File: src/rtl/spi_xfer_arbiter.sv
// spi_xfer_arbiter
//
// Shares one byte-wide SPI engine between N_REQ requesters, one byte per transaction.
// A round-robin picker chooses the next requester. The FSM then sequences chip select
// through its setup, transfer, hold and gap phases, pulses the engine start and waits
// for completion (bounded by TIMEOUT). The received byte goes back to the winner with a
// one-cycle done pulse.
//
// Ports
//   clk        system clock, all logic on posedge
//   rst_n      synchronous active-low reset
//   req        per-requester request level, held until the matching done bit
//   req_wdata  byte i at [8*i+7:8*i], captured when requester i is granted
//   gnt        one-hot grant, high from grant until done
//   done       one-cycle completion pulse to the granted requester
//   err        one-cycle pulse alongside done when the engine timed out
//   rdata      byte from the engine, held until it is replaced
//   cs_n       active-low chip select to the SPI slave
//   eng_start  one-cycle pulse telling the engine to shift a byte
//   eng_wdata  byte for the engine, stable from eng_start to eng_done
//   eng_done   one-cycle pulse from the engine, eng_rdata valid
//   eng_rdata  byte shifted in by the engine

module spi_xfer_arbiter #(
    parameter int unsigned N_REQ    = 4,
    parameter int unsigned CS_SETUP = 2,
    parameter int unsigned CS_HOLD  = 2,
    parameter int unsigned CS_GAP   = 1,
    parameter int unsigned TIMEOUT  = 64
) (
    input  logic               clk,
    input  logic               rst_n,
    input  logic [N_REQ-1:0]   req,
    input  logic [8*N_REQ-1:0] req_wdata,
    output logic [N_REQ-1:0]   gnt,
    output logic [N_REQ-1:0]   done,
    output logic               err,
    output logic [7:0]         rdata,
    output logic               cs_n,
    output logic               eng_start,
    output logic [7:0]         eng_wdata,
    input  logic               eng_done,
    input  logic [7:0]         eng_rdata
);

    localparam int unsigned IdxW = (N_REQ > 1) ? $clog2(N_REQ) : 1;
    localparam int unsigned SumW = IdxW + 1;

    // One counter serves every timed phase, so size it for the longest one.
    localparam int unsigned Max1   = (CS_SETUP > CS_HOLD) ? CS_SETUP : CS_HOLD;
    localparam int unsigned Max2   = (Max1 > CS_GAP) ? Max1 : CS_GAP;
    localparam int unsigned MaxCnt = (Max2 > TIMEOUT) ? Max2 : TIMEOUT;
    localparam int unsigned CntW   = $clog2(MaxCnt + 1);

    localparam logic [CntW-1:0] SetupLast = CntW'(CS_SETUP - 1);
    localparam logic [CntW-1:0] XferLast  = CntW'(TIMEOUT - 1);
    localparam logic [CntW-1:0] HoldLast  = CntW'(CS_HOLD - 1);
    localparam logic [CntW-1:0] GapLast   = CntW'(CS_GAP - 1);
    localparam logic [IdxW-1:0] IdxLast   = IdxW'(N_REQ - 1);

    typedef enum logic [2:0] {
        StIdle,
        StSetup,
        StXfer,
        StHold,
        StGap
    } state_e;

    state_e          state_q;
    logic [CntW-1:0] cnt_q;
    logic [IdxW-1:0] rr_ptr_q;
    logic [IdxW-1:0] winner_q;
    logic            timed_out_q;

    // ------------------------------------------------------------------
    // Round-robin picker: first set request at rr_ptr, rr_ptr+1, ...
    // ------------------------------------------------------------------
    logic            pick_valid;
    logic [IdxW-1:0] pick_idx;
    logic [SumW-1:0] cand;
    logic [7:0]      pick_wdata;

    always_comb begin
        pick_valid = 1'b0;
        pick_idx   = '0;
        cand       = '0;
        // Walk offsets from far to near so the nearest requester is written last and wins.
        for (int k = int'(N_REQ) - 1; k >= 0; k--) begin
            cand = {1'b0, rr_ptr_q} + SumW'(k);
            if (cand >= SumW'(N_REQ)) begin
                cand = cand - SumW'(N_REQ);
            end
            if (req[cand[IdxW-1:0]]) begin
                pick_valid = 1'b1;
                pick_idx   = cand[IdxW-1:0];
            end
        end
    end

    always_comb begin
        pick_wdata = '0;
        for (int i = 0; i < int'(N_REQ); i++) begin
            if (pick_idx == IdxW'(i)) begin
                pick_wdata = req_wdata[8*i +: 8];
            end
        end
    end

    // ------------------------------------------------------------------
    // Transaction FSM with registered outputs
    // ------------------------------------------------------------------
    always_ff @(posedge clk) begin
        if (!rst_n) begin
            state_q     <= StIdle;
            cnt_q       <= '0;
            rr_ptr_q    <= '0;
            winner_q    <= '0;
            timed_out_q <= 1'b0;
            gnt         <= '0;
            done        <= '0;
            err         <= 1'b0;
            rdata       <= '0;
            cs_n        <= 1'b1;
            eng_start   <= 1'b0;
            eng_wdata   <= '0;
        end else begin
            // Pulse outputs default low; the states below raise them for a single cycle.
            eng_start <= 1'b0;
            done      <= '0;
            err       <= 1'b0;

            unique case (state_q)
                StIdle: begin
                    if (pick_valid) begin
                        winner_q    <= pick_idx;
                        gnt         <= {{(N_REQ-1){1'b0}}, 1'b1} << pick_idx;
                        eng_wdata   <= pick_wdata;
                        cs_n        <= 1'b0;
                        cnt_q       <= '0;
                        timed_out_q <= 1'b0;
                        state_q     <= StSetup;
                    end
                end

                StSetup: begin
                    if (cnt_q == SetupLast) begin
                        eng_start <= 1'b1;
                        cnt_q     <= '0;
                        state_q   <= StXfer;
                    end else begin
                        cnt_q <= cnt_q + CntW'(1);
                    end
                end

                StXfer: begin
                    // A completion arriving on the last allowed cycle beats the timeout.
                    if (eng_done) begin
                        rdata   <= eng_rdata;
                        cnt_q   <= '0;
                        state_q <= StHold;
                    end else if (cnt_q == XferLast) begin
                        timed_out_q <= 1'b1;
                        cnt_q       <= '0;
                        state_q     <= StHold;
                    end else begin
                        cnt_q <= cnt_q + CntW'(1);
                    end
                end

                StHold: begin
                    if (cnt_q == HoldLast) begin
                        cs_n     <= 1'b1;
                        gnt      <= '0;
                        done     <= gnt;
                        err      <= timed_out_q;
                        rr_ptr_q <= (winner_q == IdxLast) ? '0 : winner_q + IdxW'(1);
                        cnt_q    <= '0;
                        state_q  <= StGap;
                    end else begin
                        cnt_q <= cnt_q + CntW'(1);
                    end
                end

                StGap: begin
                    if (cnt_q == GapLast) begin
                        cnt_q   <= '0;
                        state_q <= StIdle;
                    end else begin
                        cnt_q <= cnt_q + CntW'(1);
                    end
                end

                default: begin
                    state_q <= StIdle;
                end
            endcase
        end
    end

    // ------------------------------------------------------------------
    // Structural invariants
    // ------------------------------------------------------------------
    a_gnt_onehot: assert property (@(posedge clk) disable iff (!rst_n) $onehot0(gnt));
    a_done_onehot: assert property (@(posedge clk) disable iff (!rst_n) $onehot0(done));
    a_err_with_done: assert property (@(posedge clk) disable iff (!rst_n) err |-> (|done));
    a_cs_with_gnt: assert property (@(posedge clk) disable iff (!rst_n) !cs_n |-> (|gnt));

endmodule

File: config.mk
export PLATFORM = asap7
export DESIGN_NAME = spi_xfer_arbiter
export DESIGN_NICKNAME = d
export VERILOG_FILES = /design/src/rtl/spi_xfer_arbiter.sv
export SDC_FILE = /design/constraint.sdc
export NUM_CORES = 1
export LEC_CHECK = 0
export BUFFER_PORTS_ARGS = -buffer_cell BUFx2_ASAP7_75t_R
export CAP_MARGIN = 25
export CORE_MARGIN = 2
export CORE_UTILIZATION = 53
export CORNER = BC
export DETAILED_ROUTE_END_ITERATION = 8
export GPL_TIMING_DRIVEN = 0
export PLACE_DENSITY = 0.91
export SLEW_MARGIN = 40
export SYNTH_ARGS = -nofsm -noshare
export SYNTH_HDL_FRONTEND = slang
export SYNTH_SLANG_ARGS = --single-unit
export TNS_END_PERCENT = 5
File: constraint.sdc
# times in ps, capacitances in fF
create_clock -name clk -period 200 [get_ports clk]
set_input_delay 20 -clock clk [delete_from_list [all_inputs] [get_ports clk]]
set_output_delay 20 -clock clk [all_outputs]
set_load 1 [all_outputs]
File: asap7_excerpts/config.mk
# Excerpt of asap7/config.mk
# A value set with ?= is a default, which the design's own settings replace.
export DONT_USE_CELLS          = *x1p*_ASAP7* *xp*_ASAP7*
export DONT_USE_CELLS          += SDF* ICG*
export MIN_ROUTING_LAYER       ?= M2
export MIN_CLK_ROUTING_LAYER   ?= M4
export MAX_ROUTING_LAYER       ?= M7
File: asap7_excerpts/tech.lef
# Excerpt of asap7/lef/asap7_tech_1x_201209.lef
LAYER M1
  TYPE ROUTING ;
  DIRECTION VERTICAL ;
  PITCH 0.036 ;
  WIDTH 0.018 ;
END M1
LAYER M2
  TYPE ROUTING ;
  DIRECTION HORIZONTAL ;
  WIDTH 0.018 ;
  PITCH 0.045 0.036 ;
END M2
LAYER M3
  TYPE ROUTING ;
  DIRECTION VERTICAL ;
  PITCH 0.036 ;
  WIDTH 0.018 ;
END M3
LAYER M4
  TYPE ROUTING ;
  DIRECTION HORIZONTAL ;
  PITCH 0.048 ;
  WIDTH 0.024 ;
END M4
LAYER M5
  TYPE ROUTING ;
  DIRECTION VERTICAL ;
  PITCH 0.048 ;
  WIDTH 0.024 ;
END M5
LAYER M6
  TYPE ROUTING ;
  DIRECTION HORIZONTAL ;
  PITCH 0.064 ;
  WIDTH 0.032 ;
END M6
LAYER M7
  TYPE ROUTING ;
  DIRECTION VERTICAL ;
  PITCH 0.064 ;
  WIDTH 0.032 ;
  TYPE ROUTING ;
  DIRECTION VERTICAL ;
END M7
# Excerpt of asap7/lef/asap7sc7p5t_28_R_1x_220121a.lef
SITE asap7sc7p5t
  CLASS CORE ;
  SIZE 0.054 BY 0.270 ;
END asap7sc7p5t
File: asap7_excerpts/setRC.tcl
# Excerpt of asap7/setRC.tcl
# Resistance in kohm and capacitance in fF, per um of wire. Final timing uses extracted values instead.
set_layer_rc -layer M2 -resistance 4.62311E-02 -capacitance 1.84542E-01
set_layer_rc -layer M3 -resistance 3.63251E-02 -capacitance 1.53955E-01
set_layer_rc -layer M4 -resistance 2.03083E-02 -capacitance 1.89434E-01
set_layer_rc -layer M5 -resistance 1.93005E-02 -capacitance 1.71593E-01
set_layer_rc -layer M6 -resistance 1.18619E-02 -capacitance 1.76146E-01
set_layer_rc -layer M7 -resistance 1.25311E-02 -capacitance 1.47030E-01
set_wire_rc -signal -resistance 3.23151E-02 -capacitance 1.73323E-01
set_wire_rc -clock -resistance 5.13971E-02 -capacitance 1.44549E-01
File: asap7_excerpts/cells.lib
/* Excerpt of the cell library that the flow read, with its values unchanged. It holds, for a
   selection of cell families, the type with the most total area after synthesis of the first run.
   Some cells of the worst setup path after layout of the first run are included. Delay tables are
   given for some arcs of that path, cut to the rows and columns near its slews and loads. Of an
   arc's conditions, only those that set its delay on the path are kept. All files have the units
   and conditions of the first. Everything else is left out. */
/* asap7/lib/NLDM/asap7sc7p5t_AO_RVT_FF_nldm_211120.lib.gz */
library (asap7sc7p5t_AO_RVT_FF_nldm_211120) {
  delay_model : table_lookup;
  capacitive_load_unit (1,ff);
  leakage_power_unit : "1pW";
  time_unit : "1ps";
  voltage_unit : "1V";
  nom_temperature : 0;
  nom_voltage : 0.77;
  operating_conditions (PVT_0P77V_0C) {
    process : 1;
    temperature : 0;
    voltage : 0.77;
  }
  lu_table_template (delay_template_7x7_x1) {
    variable_1 : input_net_transition;
    variable_2 : total_output_net_capacitance;
  }
  cell (AO221x2_ASAP7_75t_R) {
    area : 0.16038;
    pin (Y) {
      direction : output;
      function : "(A1 * A2) + (B1 * B2) + (C)";
      timing () {
        related_pin : "C";
        timing_sense : positive_unate;
        timing_type : combinational;
        when : "(A1 * !A2 * !B1 * !B2)";
        cell_rise (delay_template_7x7_x1) {
          index_1 ("5, 10");
          index_2 ("1.44, 2.88");
          values ( \
            "15.7891, 18.2479", \
            "17.3737, 19.8283" \
          );
        }
      }
    }
    pin (A1) {
      direction : input;
      capacitance : 0.523944;
    }
    pin (A2) {
      direction : input;
      capacitance : 0.489429;
    }
    pin (B1) {
      direction : input;
      capacitance : 0.570629;
    }
    pin (B2) {
      direction : input;
      capacitance : 0.537131;
    }
    pin (C) {
      direction : input;
      capacitance : 0.533998;
    }
  }
}
/* asap7/lib/NLDM/asap7sc7p5t_INVBUF_RVT_FF_nldm_220122.lib.gz */
library (asap7sc7p5t_INVBUF_RVT_FF_nldm_211120) {
  cell (INVx1_ASAP7_75t_R) {
    area : 0.04374;
    leakage_power () {
      value : 32.6162;
    }
    pin (Y) {
      direction : output;
      function : "!A";
    }
    pin (A) {
      direction : input;
      capacitance : 0.683716;
    }
  }
}
/* asap7/lib/NLDM/asap7sc7p5t_OA_RVT_FF_nldm_211120.lib.gz */
library (asap7sc7p5t_OA_RVT_FF_nldm_211120) {
  lu_table_template (delay_template_7x7_x1) {
    variable_1 : input_net_transition;
    variable_2 : total_output_net_capacitance;
  }
  cell (OA21x2_ASAP7_75t_R) {
    area : 0.10206;
    pin (Y) {
      direction : output;
      function : "(A1 * B) + (A2 * B)";
      timing () {
        related_pin : "A2";
        timing_sense : positive_unate;
        timing_type : combinational;
        cell_rise (delay_template_7x7_x1) {
          index_1 ("10, 20, 40");
          index_2 ("1.44, 2.88");
          values ( \
            "16.5926, 19.1316", \
            "19.3188, 21.8512", \
            "23.0486, 25.6471" \
          );
        }
      }
    }
    pin (A1) {
      direction : input;
      capacitance : 0.618357;
    }
    pin (A2) {
      direction : input;
      capacitance : 0.64849;
    }
    pin (B) {
      direction : input;
      capacitance : 0.636321;
    }
  }
}
/* asap7/lib/NLDM/asap7sc7p5t_SIMPLE_RVT_FF_nldm_211120.lib.gz */
library (asap7sc7p5t_SIMPLE_RVT_FF_nldm_250407) {
  lu_table_template (delay_template_7x7) {
    variable_1 : input_net_transition;
    variable_2 : total_output_net_capacitance;
  }
  cell (AND2x2_ASAP7_75t_R) {
    area : 0.08748;
    cell_leakage_power : 91.3895;
    leakage_power () {
      value : 91.3895;
    }
    pin (Y) {
      direction : output;
      function : "(A * B)";
    }
    pin (A) {
      direction : input;
      capacitance : 0.565527;
    }
    pin (B) {
      direction : input;
      capacitance : 0.577011;
    }
  }
  cell (AND4x1_ASAP7_75t_R) {
    area : 0.10206;
    pin (Y) {
      direction : output;
      function : "(A * B * C * D)";
      timing () {
        related_pin : "B";
        timing_sense : positive_unate;
        timing_type : combinational;
        cell_rise (delay_template_7x7) {
          index_1 ("20, 40");
          index_2 ("1.44, 2.88, 5.76");
          values ( \
            "26.0965, 30.9288, 39.3194", \
            "29.2817, 34.2178, 42.7747" \
          );
        }
      }
      timing () {
        related_pin : "D";
        timing_sense : positive_unate;
        timing_type : combinational;
        cell_rise (delay_template_7x7) {
          index_1 ("5, 10, 20, 40");
          index_2 ("0.72, 1.44");
          values ( \
            "21.5407, 24.4278", \
            "22.1376, 25.022", \
            "23.1777, 26.0617", \
            "24.6138, 27.5692" \
          );
        }
      }
    }
    pin (A) {
      direction : input;
      capacitance : 0.65759;
    }
    pin (B) {
      direction : input;
      capacitance : 0.613859;
    }
    pin (C) {
      direction : input;
      capacitance : 0.612111;
    }
    pin (D) {
      direction : input;
      capacitance : 0.630056;
    }
  }
}
/* asap7/lib/NLDM/asap7sc7p5t_SEQ_RVT_FF_nldm_220123.lib */
library (asap7sc7p5t_SEQ_RVT_FF_nldm_220123) {
  lu_table_template (delay_template_7x7) {
    variable_1 : input_net_transition;
    variable_2 : total_output_net_capacitance;
  }
  cell (DFFHQNx1_ASAP7_75t_R) {
    area : 0.2916;
    leakage_power () {
      value : 150.698;
    }
    pin (QN) {
      direction : output;
      function : "IQN";
      timing () {
        related_pin : "CLK";
        timing_sense : non_unate;
        timing_type : rising_edge;
        cell_rise (delay_template_7x7) {
          index_1 ("10, 20, 40");
          index_2 ("2.88, 5.76");
          values ( \
            "44.0722, 53.2093", \
            "46.6707, 55.7888", \
            "50.3807, 59.4977" \
          );
        }
      }
    }
    pin (CLK) {
      direction : input;
      capacitance : 0.52201;
    }
    pin (D) {
      direction : input;
      capacitance : 0.62135;
    }
    ff (IQN,IQNN) {
      clocked_on : "CLK";
      next_state : "!D";
    }
  }
}
### Use of the excerpt's cells after synthesis of the first run

Instances and area:

| cell type | count | area (um2) |
|---|---|---|
| DFFHQNx1 | 42 | 12.247 |
| INVx1 | 43 | 1.881 |
| AND2x2 | 21 | 1.837 |
| OA21x2 | 18 | 1.837 |
| AND4x1 | 2 | 0.204 |
| AO221x2 | 1 | 0.160 |
| types not in the excerpt (32) | 146 | 15.396 |
| total | 273 | 33.563 |

### Slew, load and delay along the final worst setup path of the first run

With extracted wires. A load is pins plus wire; the timer also models wire resistance, so a delay can differ from the table's value at that load.

| start of the path | value |
|---|---|
| path type | register to register |
| launch clock arrival | 40.1 ps |

Arc by arc:

| cell type | timing arc | edges | input wire delay (ps) | input slew (ps) | load capacitance (fF) | cell delay (ps) |
|---|---|---|---|---|---|---|
| DFFHQNx1 | CLK -> QN | rise -> rise | 0.0 | 29.7 | 4.37 | 53.0 |
| AND4x1 | B -> Y | rise -> rise | 0.5 | 35.6 | 2.74 | 32.8 |
| AND3x2 | C -> Y | rise -> rise | 0.3 | 23.0 | 3.96 | 27.8 |
| OA21x2 | A2 -> Y | rise -> rise | 0.3 | 18.4 | 0.60 | 17.4 |
| AO221x2 | C -> Y | rise -> rise | 0.0 | 6.9 | 2.56 | 18.2 |
| AND4x1 | D -> Y | rise -> rise | 0.3 | 14.4 | 0.77 | 22.8 |
| OA21x2 | A2 -> Y | rise -> rise | 0.1 | 10.8 | 0.72 | 15.5 |

| at the end point | value |
|---|---|
| arrival | 229.0 ps |
| required time | 235.2 ps |
| slack | 6.2 ps |

==> results of run 1 <==
[area by class of cell]
cell class / count / share of cell area
Buffer: 15 / 0.0347
Clock buffer: 5 / 0.00875
Clock inverter: 3 / 0.00595
Inverter: 44 / 0.0466
Multi-Input combinational cell: 172 / 0.431
Sequential cell: 42 / 0.294
Tap cell: 56 / 0.0392
Timing Repair Buffer: 80 / 0.140
[worst paths after layout]
check	depth (start not counted)	endpoint
max reg2reg	6	state_q[2]$_SDFFE_PN0P_
min	3	eng_wdata[2]$_SDFFE_PN0P_
min reg2reg	1	done[2]$_SDFF_PN0_
max	6	state_q[2]$_SDFFE_PN0P_
[power by group through the flow]
| stage | clock (uW) | sequential [uW] | combinational (uW) |
|---|---|---|---|
| after global routing | 167 | 371 | 263 |
| after global placement | 0 | 382 | 245 |
| after CTS | 161 | 370 | 252 |
| final | 157 | 370 | 251 |
| after detailed placement | 0 | 383 | 248 |
| after floorplan | 0 | 381 | 191 |
[cells by family (layout without fill, tap and decap cells)]
| family | Yosys count | count (layout) |
|---|---|---|
| AOI/OAI and AO/OA | 76 | 76 |
| DFF | 42 | 42 |
| xor gates and xnor gates | 2 | 2 |
| buffers and inverters | 59 | 147 |
| and+or+nand+nor | 94 | 94 |
[state kept, by name, indices dropped and copies added (netlist names)]
register / count
timed_out_q: 1
cs_n: 1
rr_ptr_q: 2
eng_wdata: 8
eng_start: 1
cnt_q: 7
winner_q: 2
err: 1
state_q: 3
rdata: 8
gnt: 4
done: 4
[worst reg2reg max path, delay by kind of cell, from the launching register on]
family | cells | stage delay (ps)
AND/OR/NAND/NOR | 3 | 84
flip-flops | 1 | 53
AO/OA/AOI/OAI | 3 | 51
[routing by layer]
metal	vias to the layer above	wire length (um)
M6	0	0
M4	23	115
M2	1335	294
M1	1108	-
M7	-	0
M3	168	301
M5	0	26
[cell usage after synthesis (3+ instances only)]
library cell / count / share of area
AO221x1: 10 / 0.043
OA211x2: 14 / 0.049
AND2x2: 21 / 0.055
AO21x1: 15 / 0.039
BUFx3: 3 / 0.0078
AO22x1: 8 / 0.031
OA21x2: 18 / 0.055
BUFx2: 7 / 0.015
NAND2x1: 19 / 0.050
INVx1: 43 / 0.056
AND3x1: 21 / 0.055
BUFx6f: 3 / 0.013
DFFHQNx1: 42 / 0.36
NOR2x1: 17 / 0.044
[what timing repair did]
action                                 in CTS  in global routing
setup endpoints to repair                   0                  2
resized for setup                           0                  1
setup buffers                               0                  0
endpoints found under the hold margin       8                  0
hold buffers                                8                  0
[through the flow]
stage | total power, uW | setup slack [ps] | std cells | util
after CTS | 783 | 7.09 | 417 | 0.699
after global placement | 628 | 3.82 | 401 | 0.679
after floorplan | 572 | 9.88 | 273 | -
final | 779 | 6.21 | 417 | 0.699
after global routing | 802 | 0.697 | 417 | 0.699
after detailed placement | 630 | 4.16 | 401 | 0.679
==> impl_results.md, run 1 <==
* Combined flip-flop and latch cell area at 12.3 um^2
* Die area at 143 um^2
* Starting DRC count in detailed routing at 55
* Critical path buffers and inverters at 0
* Net Sw Frac at 0.317
* Final net count at 407
* Cells after Synth at 273
* Fmax at 5.16 GHz
* Number of antenna cells inserted at 0
* Worst Path Max Fanout at 5
* Most Crowded Layer GR: M2
* Worst endpoint data arrival time at 229 ps
* Critical path class: reg2reg
* Port bufs at 72
* Area Overhead vs Synth at 24.1%
* Unrepaired setup endpoints after global routing: false
* Adder and majority gate portion of the synthesized area at 0
* Class of the tightest hold or removal check: in2reg
* FP Rows at 28
* Yosys cell types at 38
* Fraction of the cycle the final worst path needs at 0.969
* Post-synthesis net count at 320
* Detail-routed via count per cell at 6.32
* Worst clock skew at 3.85 ps
* Pin count of the biggest net entering global routing at 15
* Initial DRT Pass Iterations at 2
* Mapped Avg Cell Area at 0.123 um^2
* Layout filler cell count at 302
* Average wire per cell in the routed design at 1.77 um
* Initial Utilization at 0.563
* Slew Limit Fails at 0
* Die X at 12.0 um
* Number of violations of the max-capacitance limit at 0
* Ordered cell list for the critical path: AND4x1 > AND3x2 > OA21x2 > AO221x2 > AND4x1 > OA21x2
* Final worst hold slack at 2.95 ps
* Root Driver: BUFx2
* Max IR drop VDD at 5.40 mV
* Proportion of register bits with asynchronous set or reset after synthesis at 0
* Design area at 41.7 um^2
* Count of pins on the block boundary at 74
* TritonCTS clock tree: done
* Via count at 2634
* Dominant register cell in the synthesized netlist: DFFHQNx1
* Run status: completed
* Net Sw Power at 247 uW
* Most common cell after layout, fill and taps aside: BUFx2
* Detailed-placement wirelength estimate at 597 um
* Most frequent cells in the layout: BUFx2, INVx1, DFFHQNx1
* CTS clock-pin slew for the worst setup and hold paths at 31 ps
* Startpoint of the worst register-to-register path: cnt_q[2]$_SDFFE_PN0P_
* Synthesized-area fraction occupied by ao, oa, aoi and oai cells at 0.269
* Main combinational cell family by area after synthesis: compound AO/OA/AOI/OAI gates
* Clock Path Buffers at 2
* Post-route DRC at 0
* First-pass GRT wire length at 1160 um
* Total power per unit cell area at 18700 mW/mm^2
* Static leakage at 0.0258 uW
* Crit path largest cell delay at 53 ps
* GR M3 Demand/Resource at 0.112
* Required time at the endpoint of the critical path at 235 ps
* Hold path start: req_wdata[10]
* Combinational group share of total power at 0.323
* Total standard cell area after synthesis at 33.6 um^2
* Setup crit end kind: flip-flop
* Antenna viol nets, final at 0
* M4 usage in global routing at 0.0417
* Fraction of the yosys area taken by sequential cells at 0.365
* Die Height at 12.0 um
* Total number of H-tree levels at 2
* Part of the power in registers at 0.475
* Area share of xor/xnor cells in the synthesized design at 0.00956
* Flop2flop setup slack at 6 ps
* Clock period minus final worst setup slack at 194 ps
* Endpoints failing setup at 0
* CTS buffer count at 5
* CP startpoint kind: flip-flop
* Remaining max-slew budget at the tightest pin at 0.844
* Core footprint at 59.6 um^2
* RD Place Congestion at 0.563
* Critical path launch point: cnt_q[2]$_SDFFE_PN0P_
* Transition time at the pin with the least slew margin at 49.9 ps
* Yosys warning count at 1
* Multi-input gate area in the final layout at 17.9 um^2
* Crit path max-delay family: simple AND/OR/NAND/NOR gates
* Worst-skew pair later-pin latency at 40 ps
* Internal at 532 uW
* Overflow left after global routing at 0
* Cell area after placement at 40.4 um^2
* Overall routed net length at 737 um
* Share of layout cells above drive strength 1 at 0.474
* Final count of hold timing violations at 0
* Number of clock sinks seen by CTS at 42
* Overall fraction of global-route tracks in use at 0.0633
* Cell with the largest stage delay on the worst path: DFFHQNx1
* M2 capacity usage during global routing at 0.136
* Simple-gate area share of the yosys netlist at 0.255
* Flip-flop and latch count after synthesis at 42
* Vias in the first global route at 2463
* Part of the power in the clock network at 0.202
* Setup TNS after final layout at 0 ps
No activity file was read; power rests on OpenSTA's default activity.
==> inputs of run 2 (changes only) <==
Settings changed: CORE_UTILIZATION 53 to 48, MAX_ROUTING_LAYER set to M5, PLACE_DENSITY 0.91 to 0.88.
Clock period 200 ps to 160 ps, I/O delays scaled along.
==> run 2 against run 1 <==
  * The flow now finishes with violations (negative setup slack)
  * Hold slack got worse by 0.94 ps
  * Global-route usage increased by 2.0 points
  * Wire length increased by 13%
  * Power increased by 30%
  * Largest cell class unchanged
  * Combinational power increased by 41%
  * Fmax increased by 5.7%
  * Critical path depth unchanged
  * Critical path type unchanged
==> impl_results.md, run 2 (synthesized netlist as in run 1, its figures left out) <==
* Initial Utilization at 0.502 (-0.0616)
* First-pass GRT wire length at 1260 um (+8.2%)
* Violated checks: negative setup slack
* Class of the tightest hold or removal check: in2reg
* Most common cell after layout, fill and taps aside: BUFx2
* Critical path launch point: cnt_q[2]$_SDFFE_PN0P_
* Overall fraction of global-route tracks in use at 0.0834 (+0.0201)
* Largest registers ranked by flip-flop count: eng_wdata: 8 flops, rdata: 8 flops, cnt_q: 7 flops
* M2 WL at 305 um (+3.7%)
* Run status: finished, violations left
* Overflow left after global routing at 0 (unchanged)
* Worst-skew pair later-pin latency at 41 ps (about the same)
* Die area at 153 um^2 (+6.9%)
* Flop2flop setup slack at -23 ps (-30 ps)
* Combinational group share of total power at 0.352 (+0.029)
* Detail-routed via count per cell at 6.34 (+0.43%)
* Startpoint of the worst register-to-register path: cnt_q[2]$_SDFFE_PN0P_
* Average wire per cell in the routed design at 1.86 um (+5.1%)
* Slew Limit Fails at 0 (unchanged)
* Cell area after placement at 40.7 um^2 (+0.54%)
* FP Rows at 30 (+7.1%)
* Remaining max-slew budget at the tightest pin at 0.843 (-0.00130)
* Root Driver: BUFx2
* M4 Wirelength at 133 um (+16%)
* Setup TNS after final layout at -441 ps (-441 ps)
* Net Sw Frac at 0.309 (-0.00798)
* Overall routed net length at 832 um (+13%)
* Die X at 12.4 um (+3.4%)
* Setup crit end kind: flip-flop
* Net Sw Power at 312 uW (+26%)
* Unrepaired setup endpoints after global routing: true
* Die Height at 12.4 um (+3.4%)
* Pin count of the biggest net entering global routing at 13 (-2)
* Final count of hold timing violations at 0 (unchanged)
* Initial DRT Pass Iterations at 3 (+1)
* Post-route DRC at 0 (unchanged)
* Design area at 45.1 um^2 (+8.4%)
* Non-filler cells in the finished layout at 448 (+7.4%)
* Count of pins on the block boundary at 74 (unchanged)
* Port bufs at 72 (unchanged)
* RD Place Congestion at 0.570 (+1.3%)
* Worst Path Max Fanout at 4 (-1)
* Hold path start: req_wdata[20]
* Endpoints failing setup at 33 (+33)
* Antenna viol nets, final at 0 (unchanged)
* Core footprint at 66.9 um^2 (+12%)
* Worst endpoint data arrival time at 216 ps (-13 ps)
* Total power per unit cell area at 22400 mW/mm^2 (+20%)
* Vias in the first global route at 2595 (+5.4%)
* Part of the power in the clock network at 0.190 (-0.012)
* Via count at 2842 (+7.9%)
* Transition time at the pin with the least slew margin at 50.3 ps (+0.417 ps)
* CTS buffer count at 5 (unchanged)
* M3 wire len at 356 um (+18%)
* Most frequent cells in the layout: BUFx2, DFFHQNx1, INVx1
* Clock period minus final worst setup slack at 183 ps (-10.5 ps)
* Fmax at 5.45 GHz (+5.7%)
* TritonCTS clock tree: done
* Fraction of the cycle the final worst path needs at 1.15 (+0.177)
* Final setup margin at -23.3 ps (-29.5 ps)
* Starting DRC count in detailed routing at 78 (+42%)
* Final net count at 434 (+6.6%)
* Static leakage at 0.0301 uW (+17%)
* CP startpoint kind: flip-flop
* Internal at 698 uW (+31%)
* Placement-stage worst setup slack at -33.1 ps (-37.3 ps)
* Total number of H-tree levels at 2 (unchanged)
* Part of the power in registers at 0.458 (-0.017)
* Clock Path Buffers at 2 (unchanged)
* Max IR drop VDD at 5.85 mV (+8.3%)
* Number of antenna cells inserted at 0 (unchanged)
* Number of violations of the max-capacitance limit at 0 (unchanged)
* Critical path class: reg2reg
* CTS clock-pin slew for the worst setup and hold paths at 30 ps (-2 ps)
* Placed Instances at 405 (+1.0%)
* Detailed-placement wirelength estimate at 617 um (+3.4%)
* Required time at the endpoint of the critical path at 192 ps (-43 ps)
* Share of layout cells above drive strength 1 at 0.536 (+0.0624)
* Worst clock skew at 3.91 ps (+0.0557 ps)
* Number of clock sinks seen by CTS at 42 (unchanged)
* Area Overhead vs Synth at 34.5%
* Final worst hold slack at 2.01 ps (-0.935 ps)
-- run 2: layout make-up --
| class | count | area [um^2] |
|---|---|---|
| buffer | 15 | 1.84 |
| clock buffer | 7 | 0.510 |
| clock inverter | 1 | 0.0729 |
| fill | 317 | 21.8 |
| inverter | 44 | 1.98 |
| multi-input combinational | 172 | 18.7 |
| sequential | 42 | 12.2 |
| tap | 60 | 1.75 |
| timing repair buffer | 107 | 7.99 |
-- run 2: repair_timing --
item / in CTS / in global routing
hold endpoints to repair: 12 / 8
hold buffers: 12 / 9
setup endpoints to repair: 41 / 33
setup buffers: 12 / 1
gates resized for setup: 21 / 6
cloned: 1 / 0
pin swaps: 24 / 17
-- run 2: metal layers --
| metal | track usage | vias up | share of wire |
|---|---|---|---|
| M5 | 0.0244 | 0 | 0.043 |
| M7 | - | - | 0 |
| M1 | - | 1162 | - |
| M4 | 0.0453 | 31 | 0.16 |
| M2 | 0.134 | 1475 | 0.37 |
| M3 | 0.113 | 174 | 0.43 |
| M6 | - | 0 | 0 |
-- run 2: worst max-delay path: stages (launching register included) --
cell and delay [ps]:
DFFHQNx1 46, AND4x2 34, AND3x4 24, OA21x2 15, AO221x2 18, AND4x1 21, OA21x2 16
-- run 2: final timing paths --
path	end	depth (start not counted)
worst max-delay path	state_q[2]$_SDFFE_PN0P_	6
worst min-delay path	eng_wdata[4]$_SDFFE_PN0P_	3
worst max register to register	state_q[2]$_SDFFE_PN0P_	6
worst min register to register	done[3]$_SDFF_PN0_	1
-- run 2: per-stage QoR --
stage           util  total power, uW
2_1_floorplan      -              717
3_3_place_gp   0.608              787
3_5_place_dp   0.608              791
4_1_cts        0.658              998
5_1_grt        0.675             1040
6_report       0.675             1010
-- run 2: power groups by stage --
stage          registers (uW)  clock network (uW)  logic [uW]
5_1_grt                   464                 208         370
2_1_floorplan             477                   0         240
3_3_place_gp              478                   0         309
3_5_place_dp              478                   0         313
4_1_cts                   462                 193         343
6_report                  462                 192         355
==> inputs of run 3 (changes only) <==
Settings changed: SKIP_CTS_REPAIR_TIMING set to 1.
==> run 3 against run 2 <==
  * Clock-buffer cell count stayed put
  * Cell area down 1.9%
  * The run still ends with negative setup slack unresolved
  * Sequential power about the same
==> impl_results.md, run 3 (synthesized netlist as in run 1, its figures left out) <==
* Detailed-placement wirelength estimate at 617 um (unchanged)
* Port bufs at 72 (unchanged)
* Worst clock skew at 3.42 ps (-0.484 ps)
* Largest registers ranked by flip-flop count: eng_wdata: 8 flops, rdata: 8 flops, cnt_q: 7 flops
* Flop2flop setup slack at -27 ps (-4 ps)
* Die Height at 12.4 um (unchanged)
* Overall fraction of global-route tracks in use at 0.0783 (-0.00517)
* Setup TNS after final layout at -568 ps (-127 ps)
* Detail-routed via count per cell at 6.34 (-0.13%)
* Share of layout cells above drive strength 1 at 0.528 (-0.00852)
* Most common cell after layout, fill and taps aside: BUFx2
* M3 wire len at 340 um (-4.5%)
* Clock period minus final worst setup slack at 187 ps (+3.92 ps)
* Number of antenna cells inserted at 0 (unchanged)
* Count of pins on the block boundary at 74 (unchanged)
* CP startpoint kind: flip-flop
* Endpoint of the most critical register-to-register path: state_q[2]$_SDFFE_PN0P_
* CTS clock-pin slew for the worst setup and hold paths at 29 ps (about the same)
* Final setup margin at -27.3 ps (-3.92 ps)
* Unrepaired setup endpoints after global routing: true
* Endpoints failing setup at 31 (-6.1%)
* Die X at 12.4 um (unchanged)
* Worst Path Max Fanout at 5 (+1)
* Starting DRC count in detailed routing at 90 (+15%)
* Post-route DRC at 0 (unchanged)
* Critical path launch point: cnt_q[2]$_SDFFE_PN0P_
* CTS buffer count at 5 (unchanged)
* Overall routed net length at 797 um (-4.2%)
* Remaining max-slew budget at the tightest pin at 0.860 (+0.0177)
* Fraction of the cycle the final worst path needs at 1.17 (+0.0245)
* Initial DRT Pass Iterations at 4 (+1)
* Vias in the first global route at 2425 (-6.6%)
* Final net count at 427 (-1.6%)
* Violated checks: negative setup slack
* Most frequent cells in the layout: BUFx2, INVx1, DFFHQNx1
* Number of violations of the max-capacitance limit at 0 (unchanged)
* Total power per unit cell area at 22600 mW/mm^2 (+0.98%)
* Average wire per cell in the routed design at 1.81 um (-2.7%)
* TritonCTS clock tree: done
* Run status: finished, violations left
* Core footprint at 66.9 um^2 (unchanged)
* Root Driver: BUFx2
* Pin count of the biggest net entering global routing at 13 (unchanged)
* Antenna viol nets, final at 0 (unchanged)
* Required time at the endpoint of the critical path at 192 ps (about the same)
* Total number of H-tree levels at 2 (unchanged)
* Transition time at the pin with the least slew margin at 44.7 ps (-5.66 ps)
* Max IR drop VDD at 5.84 mV (-0.18%)
* First-pass GRT wire length at 1170 um (-6.6%)
* Share of the core filled with cells in the final layout at 0.662 (-0.0126)
* Slew Limit Fails at 0 (unchanged)
* M4 Wirelength at 141 um (+6.0%)
* Cell area after placement at 40.7 um^2 (unchanged)
* Clock Path Buffers at 2 (unchanged)
* Total power at 1000 uW (-0.92%)
* Die area at 153 um^2 (unchanged)
* Worst endpoint data arrival time at 219 ps (+4 ps)
* M2 WL at 282 um (-7.5%)
* Design area at 44.3 um^2 (-1.9%)
* Layout filler cell count at 316 (-0.32%)
* Area Overhead vs Synth at 32.0%
* Worst-skew pair later-pin latency at 40 ps (about the same)
* Critical path class: reg2reg
* FP Rows at 30 (unchanged)
* Static leakage at 0.0290 uW (-3.6%)
* Via count at 2794 (-1.7%)
* Startpoint of the worst register-to-register path: cnt_q[2]$_SDFFE_PN0P_
* Class of the tightest hold or removal check: in2reg
* RD Place Congestion at 0.570 (unchanged)
* Number of clock sinks seen by CTS at 42 (unchanged)
* Overflow left after global routing at 0 (unchanged)
* Final count of hold timing violations at 0 (unchanged)
* Fmax at 5.34 GHz (-2.1%)
* Initial Utilization at 0.502 (unchanged)
* Final worst hold slack at 2.57 ps (+0.554 ps)
* Depth of the worst register-to-register path at 6 (unchanged)
* Setup crit end kind: flip-flop
* Endpoint of the most critical setup path: state_q[2]$_SDFFE_PN0P_
[run 3: cell types whose count changed in the layout (fill, tap and decap cells not counted)]
cell / delta
NOR2x2: -1
NAND2x2: -2
AND2x2: +3
AND2x4: -3
DFFHQNx2: +3
BUFx2: -1
BUFx6f: +1
NOR2x1: +1
DFFHQNx1: -3
BUFx3: -7
NAND2x1: +2
[run 3: worst max-delay path, cell delays in order, from the launching register on]
cell	delay, ps
DFFHQNx1	51
AND4x2	33
AND3x4	24
OA21x2	16
AO221x2	18
AND4x1	21
OA21x2	16
[run 3: layout make-up]
class	instances	area, um^2	share of cell area
timing repair buffer	100	7.39	0.167
clock inverter	1	0.0729	0.00165
inverter	44	1.98	0.0448
sequential	42	12.3	0.277
multi-input combinational	172	18.4	0.415
buffer	15	1.90	0.0428
tap	60	1.75	0.0395
clock buffer	7	0.510	0.0115
[run 3: worst min-delay path by stage]
stage / startpoint / endpoint / slack (ps) / depth (start not counted)
after detailed placement: gnt[2]$_SDFFE_PN0P_ / done[2]$_SDFF_PN0_ / 36 / 1
after global placement: gnt[1]$_SDFFE_PN0P_ / done[1]$_SDFF_PN0_ / 36 / 1
after global routing: req_wdata[20] / eng_wdata[4]$_SDFFE_PN0P_ / 0.5 / 3
after floorplan: eng_rdata[0] / rdata[0]$_SDFFE_PN0P_ / 27 / 1
after CTS: eng_rdata[7] / rdata[7]$_SDFFE_PN0P_ / -7 / 2
final: req_wdata[20] / eng_wdata[4]$_SDFFE_PN0P_ / 3 / 3
[run 3: power breakdown]
part	internal, uW	switching [uW]
combinational	187	161
sequential	445	16.7
clock	61.7	129
[run 3: per-layer routing]
layer / GRT usage / share of wire / vias to the layer above
M2: 0.128 / 0.35 / 1433
M1: - / - / 1148
M3: 0.101 / 0.43 / 192
M6: - / 0 / 0
M4: 0.0460 / 0.18 / 21
M7: - / 0 / -
M5: 0.0239 / 0.041 / 0
[run 3: stage by stage]
stage	worst slack, ps	instances
final	-27.3	441
after global routing	-30.7	441
after floorplan	-25.2	273
after global placement	-30.8	405
after CTS	-32.1	413
after detailed placement	-33.1	405
